### src/rtl/bcd_entry_editor_pkg.sv
// Shared types and constants for the BCD entry editor: FSM encoding, cursor
// positions, digit/value widths and the init-value clamp helper.
package bcd_entry_editor_pkg;

    localparam int DIG_W = 4;
    localparam int VAL_W = 9;

    typedef enum logic [1:0] {
        ST_IDLE  = 2'd0,
        ST_EDIT  = 2'd1,
        ST_CHECK = 2'd2
    } state_t;

    localparam logic [1:0] CUR_L_TENS = 2'd0;
    localparam logic [1:0] CUR_L_ONES = 2'd1;
    localparam logic [1:0] CUR_R_TENS = 2'd2;
    localparam logic [1:0] CUR_R_ONES = 2'd3;

    function automatic logic [VAL_W-1:0] clamp_val(input logic [VAL_W-1:0] v,
                                                   input int unsigned      lim);
        return (v > VAL_W'(lim)) ? VAL_W'(lim) : v;
    endfunction

endpackage

### src/rtl/bcd_entry_editor_edit_field.sv
// One 2-digit BCD field: load, per-digit wrap inc/dec (tens wraps at MAX/10),
// binary value and in-range flag. Updates one cycle after a request.
module bcd_entry_editor_edit_field
    import bcd_entry_editor_pkg::*;
#(
    parameter int MAX = 59
) (
    input  logic             clk,
    input  logic             rst_n,
    input  logic             load,
    input  logic [DIG_W-1:0] ld_tens,
    input  logic [DIG_W-1:0] ld_ones,
    input  logic             inc_tens,
    input  logic             inc_ones,
    input  logic             dec_tens,
    input  logic             dec_ones,
    output logic [DIG_W-1:0] tens,
    output logic [DIG_W-1:0] ones,
    output logic [VAL_W-1:0] value,
    output logic             in_range
);

    localparam logic [DIG_W-1:0] TENS_LIM = DIG_W'(MAX / 10);

    logic [DIG_W-1:0] tens_q, tens_d, ones_q, ones_d;

    always_comb begin
        tens_d = tens_q;
        ones_d = ones_q;
        if (load) begin
            tens_d = ld_tens;
            ones_d = ld_ones;
        end else if (inc_tens) begin
            tens_d = (tens_q >= TENS_LIM) ? '0 : tens_q + DIG_W'(1);
        end else if (dec_tens) begin
            tens_d = (tens_q == '0) ? TENS_LIM : tens_q - DIG_W'(1);
        end else if (inc_ones) begin
            ones_d = (ones_q >= DIG_W'(9)) ? '0 : ones_q + DIG_W'(1);
        end else if (dec_ones) begin
            ones_d = (ones_q == '0) ? DIG_W'(9) : ones_q - DIG_W'(1);
        end
    end

    always_ff @(posedge clk or negedge rst_n) begin
        if (!rst_n) begin
            tens_q <= '0;
            ones_q <= '0;
        end else begin
            tens_q <= tens_d;
            ones_q <= ones_d;
        end
    end

    assign tens     = tens_q;
    assign ones     = ones_q;
    assign value    = VAL_W'(tens_q) * VAL_W'(10) + VAL_W'(ones_q);
    assign in_range = (value <= VAL_W'(MAX));

endmodule

### src/rtl/bin2bcd.sv
// Binary to two-digit BCD, combinational; input must already be limited to 0..99.
// Zero latency, no flow control.
module bin2bcd
    import bcd_entry_editor_pkg::*;
(
    input  logic [VAL_W-1:0] bin,
    output logic [DIG_W-1:0] tens,
    output logic [DIG_W-1:0] ones
);

    logic [VAL_W-1:0] rem;

    always_comb begin
        rem  = bin;
        tens = '0;
        for (int i = 0; i < 9; i++) begin
            if (rem >= VAL_W'(10)) begin
                rem  = rem - VAL_W'(10);
                tens = tens + DIG_W'(1);
            end
        end
        ones = DIG_W'(rem);
    end

endmodule

### src/rtl/bcd_entry_editor.sv
// Button-driven two-field BCD editor producing binary load values on commit.
// Commit strobe one cycle after the CHECK state; buttons ignored outside EDIT.
module bcd_entry_editor
    import bcd_entry_editor_pkg::*;
#(
    parameter int MAX_L      = 23,
    parameter int MAX_R      = 59,
    parameter int BLINK_HALF = 50
) (
    input  logic             clk,
    input  logic             rst_n,
    input  logic             start,
    input  logic [VAL_W-1:0] init_L,
    input  logic [VAL_W-1:0] init_R,
    input  logic             btn_next,
    input  logic             btn_inc,
    input  logic             btn_dec,
    input  logic             btn_ok,
    input  logic             btn_cancel,
    output logic             edit_active,
    output logic [1:0]       cursor,
    output logic [15:0]      digits,
    output logic [3:0]       blank_mask,
    output logic [VAL_W-1:0] load_L,
    output logic [VAL_W-1:0] load_R,
    output logic             load_valid,
    output logic             err
);

    localparam int CW = (BLINK_HALF > 2) ? $clog2(BLINK_HALF) : 1;

    state_t           state_q, state_d;
    logic [1:0]       cursor_q, cursor_d;
    logic [CW-1:0]    cnt_q, cnt_d;
    logic             phase_q, phase_d;
    logic [VAL_W-1:0] load_L_q, load_L_d, load_R_q, load_R_d;
    logic             load_valid_q, load_valid_d, err_q, err_d;

    logic             in_edit, reload, btn_ok_edit;
    logic             act_cancel, act_ok, act_next, act_inc, act_dec, act_any;
    logic [DIG_W-1:0] il_tens, il_ones, ir_tens, ir_ones;
    logic [DIG_W-1:0] l_tens, l_ones, r_tens, r_ones;
    logic [VAL_W-1:0] l_val, r_val;
    logic             l_ok, r_ok;

    // Start reloads from IDLE or EDIT and outranks every button.
    assign in_edit     = (state_q == ST_EDIT);
    assign reload      = start && (state_q != ST_CHECK);
    assign btn_ok_edit = in_edit && !start;
    assign act_cancel  = btn_ok_edit && btn_cancel;
    assign act_ok      = btn_ok_edit && !btn_cancel && btn_ok;
    assign act_next    = btn_ok_edit && !btn_cancel && !btn_ok && btn_next;
    assign act_inc     = btn_ok_edit && !btn_cancel && !btn_ok && !btn_next && btn_inc;
    assign act_dec     = btn_ok_edit && !btn_cancel && !btn_ok && !btn_next && !btn_inc && btn_dec;
    assign act_any     = act_cancel || act_ok || act_next || act_inc || act_dec;

    bin2bcd u_init_l (.bin(clamp_val(init_L, MAX_L)), .tens(il_tens), .ones(il_ones));
    bin2bcd u_init_r (.bin(clamp_val(init_R, MAX_R)), .tens(ir_tens), .ones(ir_ones));

    bcd_entry_editor_edit_field #(.MAX(MAX_L)) u_field_l (
        .clk(clk), .rst_n(rst_n), .load(reload), .ld_tens(il_tens), .ld_ones(il_ones),
        .inc_tens(act_inc && cursor_q == CUR_L_TENS), .inc_ones(act_inc && cursor_q == CUR_L_ONES),
        .dec_tens(act_dec && cursor_q == CUR_L_TENS), .dec_ones(act_dec && cursor_q == CUR_L_ONES),
        .tens(l_tens), .ones(l_ones), .value(l_val), .in_range(l_ok)
    );

    bcd_entry_editor_edit_field #(.MAX(MAX_R)) u_field_r (
        .clk(clk), .rst_n(rst_n), .load(reload), .ld_tens(ir_tens), .ld_ones(ir_ones),
        .inc_tens(act_inc && cursor_q == CUR_R_TENS), .inc_ones(act_inc && cursor_q == CUR_R_ONES),
        .dec_tens(act_dec && cursor_q == CUR_R_TENS), .dec_ones(act_dec && cursor_q == CUR_R_ONES),
        .tens(r_tens), .ones(r_ones), .value(r_val), .in_range(r_ok)
    );

    always_ff @(posedge clk or negedge rst_n) begin
        if (!rst_n) state_q <= ST_IDLE;
        else        state_q <= state_d;
    end

    always_comb begin
        state_d = state_q;
        case (state_q)
            ST_IDLE:  if (start) state_d = ST_EDIT;
            ST_EDIT: begin
                if (start)           state_d = ST_EDIT;
                else if (act_cancel) state_d = ST_IDLE;
                else if (act_ok)     state_d = ST_CHECK;
            end
            ST_CHECK: state_d = (l_ok && r_ok) ? ST_IDLE : ST_EDIT;
            default:  state_d = ST_IDLE;
        endcase
    end

    always_comb begin
        edit_active = (state_q != ST_IDLE);
        blank_mask  = (in_edit && phase_q) ? (4'b1000 >> cursor_q) : 4'b0000;
    end

    always_comb begin
        cursor_d     = cursor_q;
        load_L_d     = load_L_q;
        load_R_d     = load_R_q;
        load_valid_d = 1'b0;
        err_d        = 1'b0;
        cnt_d        = '0;
        phase_d      = 1'b0;
        if (reload)        cursor_d = CUR_L_TENS;
        else if (act_next) cursor_d = cursor_q + 2'd1;
        if (state_q == ST_CHECK) begin
            if (l_ok && r_ok) begin
                load_L_d     = l_val;
                load_R_d     = r_val;
                load_valid_d = 1'b1;
            end else begin
                err_d    = 1'b1;
                cursor_d = l_ok ? CUR_R_ONES : CUR_L_ONES;
            end
        end
        // Any accepted press restarts the blink with the digit visible.
        if (in_edit && !reload && !act_any) begin
            if (cnt_q == CW'(BLINK_HALF - 1)) begin
                phase_d = !phase_q;
            end else begin
                cnt_d   = cnt_q + CW'(1);
                phase_d = phase_q;
            end
        end
    end

    always_ff @(posedge clk or negedge rst_n) begin
        if (!rst_n) begin
            cursor_q     <= '0;
            cnt_q        <= '0;
            phase_q      <= 1'b0;
            load_L_q     <= '0;
            load_R_q     <= '0;
            load_valid_q <= 1'b0;
            err_q        <= 1'b0;
        end else begin
            cursor_q     <= cursor_d;
            cnt_q        <= cnt_d;
            phase_q      <= phase_d;
            load_L_q     <= load_L_d;
            load_R_q     <= load_R_d;
            load_valid_q <= load_valid_d;
            err_q        <= err_d;
        end
    end

    assign cursor     = cursor_q;
    assign digits     = {l_tens, l_ones, r_tens, r_ones};
    assign load_L     = load_L_q;
    assign load_R     = load_R_q;
    assign load_valid = load_valid_q;
    assign err        = err_q;

endmodule

### config.mk
export PLATFORM = ihp-sg13g2
export DESIGN_NAME = bcd_entry_editor
export DESIGN_NICKNAME = d
export VERILOG_FILES = /design/src/rtl/bcd_entry_editor_pkg.sv /design/src/rtl/bcd_entry_editor_edit_field.sv /design/src/rtl/bin2bcd.sv /design/src/rtl/bcd_entry_editor.sv
export SDC_FILE = /design/constraint.sdc
export NUM_CORES = 1
export LEC_CHECK = 0
export ABC_AREA = 0
export BUFFER_PORTS_ARGS = -buffer_cell sg13g2_buf_2
export CORE_AREA = 20 20 146 149
export DETAILED_ROUTE_END_ITERATION = 10
export DIE_AREA = 0 0 166 169
export GPL_TIMING_DRIVEN = 0
export PLACE_DENSITY = 0.59
export RECOVER_POWER = 50
export SYNTH_ARGS = -nofsm -noshare
export SYNTH_HDL_FRONTEND = slang
export SYNTH_SLANG_ARGS = --single-unit
### constraint.sdc
create_clock -name clk -period 1.5 [get_ports clk]
set_input_delay 0.225 -clock clk [delete_from_list [all_inputs] [get_ports clk]]
set_output_delay 0.225 -clock clk [all_outputs]
set_load 0.01 [all_outputs]
==> out/metrics.cfg, run 1 <==
[synth]
synth_cells = 455
synth.area.mux_share_pct = 2.928
synth_top_cell_by_area = dfrbpq_1
postSynthAreaPerCell_um2 = 13.62
synth_area_um2 = 6198
synth-seq-cells = 45
yosysUniqueCellTypes = 35
synth_compound_area_share_pct = 18.49
synth-simple-area-share_pct = 27.75
synth_comb_area_leader = simple AND/OR/NAND/NOR gates
synth_common_cells = o21ai_1 (51), dfrbpq_1 (45), nor2_1 (36)
yosysWarnings = 1
synth_xor_area_share_pct = 7.026
seq_area_frac_synth_pct = 35.57
yosys.area.top_type_share_pct = 35.57
synth_area_leaders = dfrbpq_1 (36%), o21ai_1 (7.5%), a21oi_1 (4.4%)
synth_ff_type = dfrbpq_1
synth.most_common_cell = o21ai_1

[detailed_routing]
drc_errors = 0
wl_metal2_um = 7363
num_vias = 3473
wirelength_um = 14160
drtIter0Drc = 201
ant_nets = 0
firstDrtPassIters = 4
dr_wl_metal4_um = 319
drt-vias-per-instance = 6.072
route.metal3.wl_um = 6476
wl_per_cell_um = 24.76

[final_layout]
stdcell_area_um2 = 7303
antenna_cells = 0
area_delta_synth_final_pct = 17.83
instances_no_fill = 572
fin_util_pct = 46.55
final_nets = 597
layout-drive-gt1-share_pct = 14.16

[sta]
slew_violations = 0
drv_fanout = 0
max_freq_mhz = 709.0
min_period_ns = 1.410
fin_skew_ns = 0.01242
fin_crit_sh_pct = 94.03
hold_viol = 0
worst_pin_slew_ns = 0.2941
relSlewSlack_pct = 88.27
finalSetupViolCount = 0

[floorplan]
ios = 69
core_um2 = 15690
std_cell_rows = 33
die_h_um = 169
initial_core_util_pct = 39.51
die_w_um = 166
die_area_um2 = 28050
tap_cells = 0

[clock_tree]
clock_latency_ns = 0.24
h-tree-depth = 3
clk_pin_slew_worst_paths_ns = 0.06
cts-buffers-inserted = 9
cts_tree = built
cts_root_buffer = buf_4
clockBufferDepth = 2
numClockSinks = 45

[critical_path]
crit_fanout = 8
cp-end-kind = register
start_kind = register
crit_type = register to register
critPathMaxStageDelay_ns = 0.21
required_ns = 1.62
crit_buf_inv = 5
cpMaxStageDelayCell = dfrbpq_2
cp_cell_sequence = buf_16, buf_8, o21ai_1, o21ai_1, xnor2_1, buf_1, o21ai_1, a21oi_2, buf_8, buf_8, mux2_1
path_delay_family = buffers and inverters
arrival_ns = 1.53

[place]
place_hpwl_um = 11230
numPortBuffers = 59
gp_congestion = 0.5327
place_inst = 544
placed_area_um2 = 6951

[grt]
grt_pass1_wl_um = 22100
grt-ovfl-total = 0
grt_max_degree = 9
grt_pass1_vias = 3499
grt_usage_pct = 6.746
antenna_found_initial = 0

[hold_path]
hp-class = input pin to register

[power]
power.total_mw = 3.323
max-vdd-ir-drop_uv = 11720
p_leak_nw = 546.7
p_per_area_nw_per_um2 = 455.1

[run_status]
status = complete, no violations

[flow_run]
cap_violations = 0

## power by group
group / switching, mW / total (mW) / internal [mW]
clock network: 0.280 / 0.507 / 0.227
logic: 0.493 / 0.911 / 0.418
registers: 0.0596 / 1.91 / 1.85
## worst min-delay path: cells and delay by family
family / cells / cell delay, ns
AOI/OAI and AO/OA: 2 / 0.10
buffers and inverters: 1 / 0.05
## timing repair
item,CTS,global route
setup buffers,6,10
hold buffers,0,0
gates cloned,0,0
resized for setup,12,18
pin swaps,6,9
endpoints found under the setup margin,20,25
## path summary, 6_finish.rpt
check	endpoint	slack, ns	start	cells past startpoint
max	load_L[0]	0.09	u_field_l.ones[1]	11
min	u_field_r.ones[0]	0.19	init_R[0]	3
max reg2reg	load_L[0]	0.09	u_field_l.ones[1]	11
min reg2reg	load_R[6]	0.28	load_R[6]	1
max in group asynchronous	load_L[4]	0.55	rst_n	4
min in group asynchronous	u_field_l.tens[1]	0.37	rst_n	2
## through the flow
| step | hold WS (ns) | setup TNS [ns] | setup WS [ns] |
|---|---|---|---|
| after global placement | 0.2644 | -0.6552 | -0.1432 |
| after detailed placement | 0.2647 | -6.132 | -0.5909 |
| after CTS | 0.1778 | 0 | 0.007505 |
| after floorplan | 0.2821 | 0 | 0.06557 |
| final | 0.1929 | 0 | 0.08951 |
| after global routing | 0.1801 | -0.09825 | -0.01857 |
## placed cells by master (no fill, tap or decap), drive strengths merged
cell | Yosys | routed
nor3 | 18 | 18
nand4 | 5 | 5
a21o | 11 | 11
nor4 | 12 | 12
and3 | 1 | 1
dfrbpq | 45 | 45
nand3b | 5 | 5
o21ai | 51 | 51
nand3 | 15 | 15
inv | 22 | 25
or4 | 1 | 1
and4 | 1 | 1
or3 | 6 | 6
tielo | 1 | 2
nand2b | 15 | 15
mux2 | 10 | 10
nor2 | 36 | 36
or2 | 11 | 11
and2 | 11 | 11
a22oi | 13 | 13
nor2b | 20 | 20
buf | 41 | 154
xnor2 | 18 | 18
a21oi | 33 | 33
xor2 | 12 | 12
nand2 | 35 | 35
a221oi | 6 | 6
## cells by family (layout without fill, tap and decap cells)
| logic type | Yosys count | count (layout) |
|---|---|---|
| mux | 10 | 10 |
| flops | 45 | 45 |
| other cells | 1 | 2 |
| xor+xnor | 30 | 30 |
| simple gates | 192 | 192 |
| buf+inv | 63 | 179 |
| compound gates | 114 | 114 |
## registers in the layout (all words and copies together) (netlist names)
name and flops:
load_L 8, load_R 8, cnt_q 6, u_field_l.ones 4, u_field_l.tens 4, u_field_r.ones 4, u_field_r.tens 4, cursor 2
state_q 2, err 1, load_valid 1, phase_q 1
## layout make-up
cell class	instances	area (µm²)
Multi-Input combinational cell	346	3514
Buffer	41	388.3
Clock inverter	3	16.33
Fill cell	1026	8384
Tie cell	2	14.52
Timing Repair Buffer	104	909.0
Sequential cell	45	2210
Clock buffer	9	130.6
Inverter	22	119.8
## routing by layer
layer	track usage [%]	part of all wire (%)
Metal5	0	0
Metal2	16.89	52
Metal4	0	2.3
Metal3	10.85	46
Power figures use the tool's default switching activity.
==> inputs of run 2 (changes only) <==
--- a/config.mk
+++ b/config.mk
@@ -6,13 +6,15 @@
 export NUM_CORES = 1
 export LEC_CHECK = 0
 export ABC_AREA = 0
+export ABC_CLOCK_PERIOD_IN_PS = 1500
 export BUFFER_PORTS_ARGS = -buffer_cell sg13g2_buf_2
-export CORE_AREA = 20 20 146 149
+export CORE_AREA = 20 20 188 191
 export DETAILED_ROUTE_END_ITERATION = 10
-export DIE_AREA = 0 0 166 169
+export DIE_AREA = 0 0 208 211
 export GPL_TIMING_DRIVEN = 0
-export PLACE_DENSITY = 0.59
+export PLACE_DENSITY = 0.56
 export RECOVER_POWER = 50
 export SYNTH_ARGS = -nofsm -noshare
 export SYNTH_HDL_FRONTEND = slang
+export SYNTH_HIERARCHICAL = 1
 export SYNTH_SLANG_ARGS = --single-unit
==> constraint.sdc (replaced) <==
create_clock -name clk -period 1.5 [get_ports clk]
set_input_delay 0.225 -clock clk [delete_from_list [all_inputs] [get_ports clk]]
set_output_delay 0.225 -clock clk [all_outputs]
set_load 0.02 [all_outputs]
==> out/metrics.cfg, run 2 <==
[synth]
yosysUniqueCellTypes = 42  ; +20%
synth_area_leaders = dfrbpq_1 (21%), o21ai_1 (8.0%), nor2_1 (6.3%)
synth-seq-cells = 47  ; +4.4%
seq_area_frac_synth_pct = 20.72  ; -15 points
synth.most_common_cell = o21ai_1
postSynthAreaPerCell_um2 = 12.35  ; -9.4%
yosys.area.top_type_share_pct = 20.72  ; -15 points
synth_cells = 900  ; +98%
synth_common_cells = o21ai_1 (98), nor2_1 (96), a21oi_1 (69)
synth_area_um2 = 11110  ; +79%
synth_top_cell_by_area = dfrbpq_1
yosysWarnings = 7  ; +6
synth_ff_type = dfrbpq_1

[clock_tree]
h-tree-depth = 3  ; unchanged
cts_tree = built
clk_pin_slew_worst_paths_ns = 0.03  ; -0.03 ns
clockBufferDepth = 2  ; unchanged
cts-buffers-inserted = 9  ; unchanged
cts_root_buffer = buf_8
clock_latency_ns = 0.18  ; -0.06 ns
numClockSinks = 47  ; +4.4%
postCtsHoldBufs = 0  ; unchanged

[sta]
min_period_ns = 2.831  ; +1.421 ns
max_freq_mhz = 353.2  ; -50%
slew_violations = 0  ; unchanged
worst_pin_slew_ns = 0.4437  ; +0.1496 ns
hold_viol = 0  ; unchanged
drv_fanout = 0  ; unchanged
fin_skew_ns = 0.003796  ; -0.008628 ns
fin_tns_setup_ns = -18.02  ; -18.02 ns
fin_crit_sh_pct = 188.7  ; +95 points
relSlewSlack_pct = 82.30  ; -6.0 points
fin_hold_ws_ns = 0.2327  ; +0.03978 ns
rsz0062_at_grt = true
finalSetupViolCount = 37  ; +37
setup_slack_ns = -1.331  ; -1.421 ns

[grt]
grt-ovfl-total = 0  ; unchanged
grt_max_degree = 11  ; +2
grt_pass1_wl_um = 42650  ; +93%
grt_pass1_vias = 7067  ; +100%
grt_usage_pct = 7.974  ; +1.2 points
antenna_found_initial = 0  ; unchanged

[detailed_routing]
drt-vias-per-instance = 6.041  ; -0.51%
firstDrtPassIters = 5  ; +1
ant_nets = 0  ; unchanged
maxUsedRoutingLayer = Metal4
dr_wl_metal4_um = 1185  ; +270%
wirelength_um = 27500  ; +94%
num_vias = 7370  ; +110%
drc_errors = 0  ; unchanged
wl_per_cell_um = 22.54  ; -8.9%
wl_metal2_um = 14670  ; +99%
drtIter0Drc = 365  ; +82%
route.metal3.wl_um = 11640  ; +80%

[hold_path]
min_to = cursor[1]
min_delay_path_depth = 2  ; -1
hp-class = input pin to register
worstHoldStart = start

[final_layout]
num-fill-cells = 1710  ; +67%
stdcell_area_um2 = 14900  ; +100%
fin_util_pct = 53.48  ; +6.9 points
layout-drive-gt1-share_pct = 21.23  ; +7.1 points
final_common_cell = buf_1
final_nets = 1241  ; +110%
final_cell_mix = buf_1 (215), o21ai_1 (98), nor2_1 (77)
area_delta_synth_final_pct = 34.07
antenna_cells = 0  ; unchanged

[floorplan]
die_w_um = 208  ; +25%
std_cell_rows = 44  ; +33%
tap_cells = 0  ; unchanged
ios = 69  ; unchanged
core_um2 = 27860  ; +78%
die_h_um = 211  ; +25%
initial_core_util_pct = 39.89  ; +0.38 points
die_area_um2 = 43890  ; +56%

[critical_path]
cp_cell_sequence = buf_16, nor3_2, nand2b_1, buf_2, buf_8, buf_8, nor4_2, buf_2, buf_1, o21ai_1, a221oi_1, buf_1, a221oi_1, a221oi_1, nand2_1, and4_1, or4_1, buf_8, o21ai_1, a21oi_2, o21ai_1, xor2_1, mux2_1
rr_endpoint = load_R[8]
reg2reg_slack_ns = -0.31  ; -0.40 ns
arrival_ns = 2.89  ; +1.36 ns
critPathMaxStageDelay_ns = 0.23  ; +0.02 ns
reg2reg_from = u_field_r/ones[2]
required_ns = 1.56  ; -0.06 ns
cpMaxStageDelayCell = or4_1
cp-end-kind = register
crit_type = input pin to register
start_kind = input pin
path_delay_family = compound AO/OA/AOI/OAI gates
crit_buf_inv = 8  ; +3
crit_fanout = 6  ; -2
reg2reg_depth = 14  ; +3

[run_status]
status = complete, but fails checks
violations = setup timing

[power]
p_leak_nw = 897.0  ; +64%
p_per_area_nw_per_um2 = 316.1  ; -31%
max-vdd-ir-drop_uv = 5720  ; -51%

[flow_run]
cap_violations = 0  ; unchanged

[place]
place_hpwl_um = 19570  ; +74%
placed_area_um2 = 12290  ; +77%
numPortBuffers = 68  ; +15%
gp_congestion = 0.4946  ; -7.2%
dp_slack_ns = -2.108  ; -1.517 ns

## run 2: layer usage
| metal | vias up | GRT usage, % |
|---|---|---|
| Metal1 | 3837 | - |
| Metal3 | 205 | 12.17 |
| Metal4 | 0 | 0.4091 |
| Metal2 | 3328 | 20.13 |
| Metal5 | - | 0 |
## run 2: cells by family (layout without fill, tap and decap cells)
group | after synthesis | in the layout | share of synthesized area (%)
AOI/OAI and AO/OA | 244 | 244 | 22.61
xor gates and xnor gates | 39 | 39 | 5.094
buffers and inverters | 115 | 417 | 10.69
DFF | 47 | 47 | 20.72
muxes | 35 | 35 | 5.747
other | 3 | 21 | 0.1959
and+or+nand+nor | 417 | 417 | 34.94
## run 2: worst max path at each step
stage | start | end | depth (start not counted)
final | init_R[7] | u_field_r/ones[1] | 23
after CTS | init_R[6] | u_field_r/ones[1] | 22
after detailed placement | init_R[8] | u_field_r/ones[2] | 23
after global routing | init_R[7] | u_field_r/ones[1] | 23
after global placement | init_R[3] | u_field_r/ones[1] | 22
after floorplan | init_R[8] | u_field_r/ones[1] | 21
## run 2: metrics by stage
stage	instances	power, mW
5_1_grt	1220	4.983
3_5_place_dp	1033	3.467
6_report	1220	4.709
3_3_place_gp	986	3.423
4_1_cts	1168	4.599
2_1_floorplan	918	3.077
## run 2: where the power goes
group / total (mW) / switching (mW) / internal (mW)
combinational: 1.94 / 0.982 / 0.956
clock: 0.816 / 0.327 / 0.488
sequential: 1.96 / 0.0881 / 1.87
## run 2: what timing repair did
item	4_1_cts	5_1_grt
gates resized for setup	124	66
setup buffers	129	63
pin swaps	64	85
endpoints found under the hold margin	0	0
endpoints found under the setup margin	38	39
## run 2: cell type report
cell class | instances | area (µm²) | area share [%]
multi-input combinational | 735 | 7856 | 52.73
timing repair buffer | 294 | 3017 | 20.25
sequential | 47 | 2319 | 15.56
buffer | 60 | 1023 | 6.868
inverter | 47 | 270.3 | 1.814
clock buffer | 15 | 255.8 | 1.717
tie | 21 | 152.4 | 1.023
clock inverter | 1 | 5.443 | 0.03653
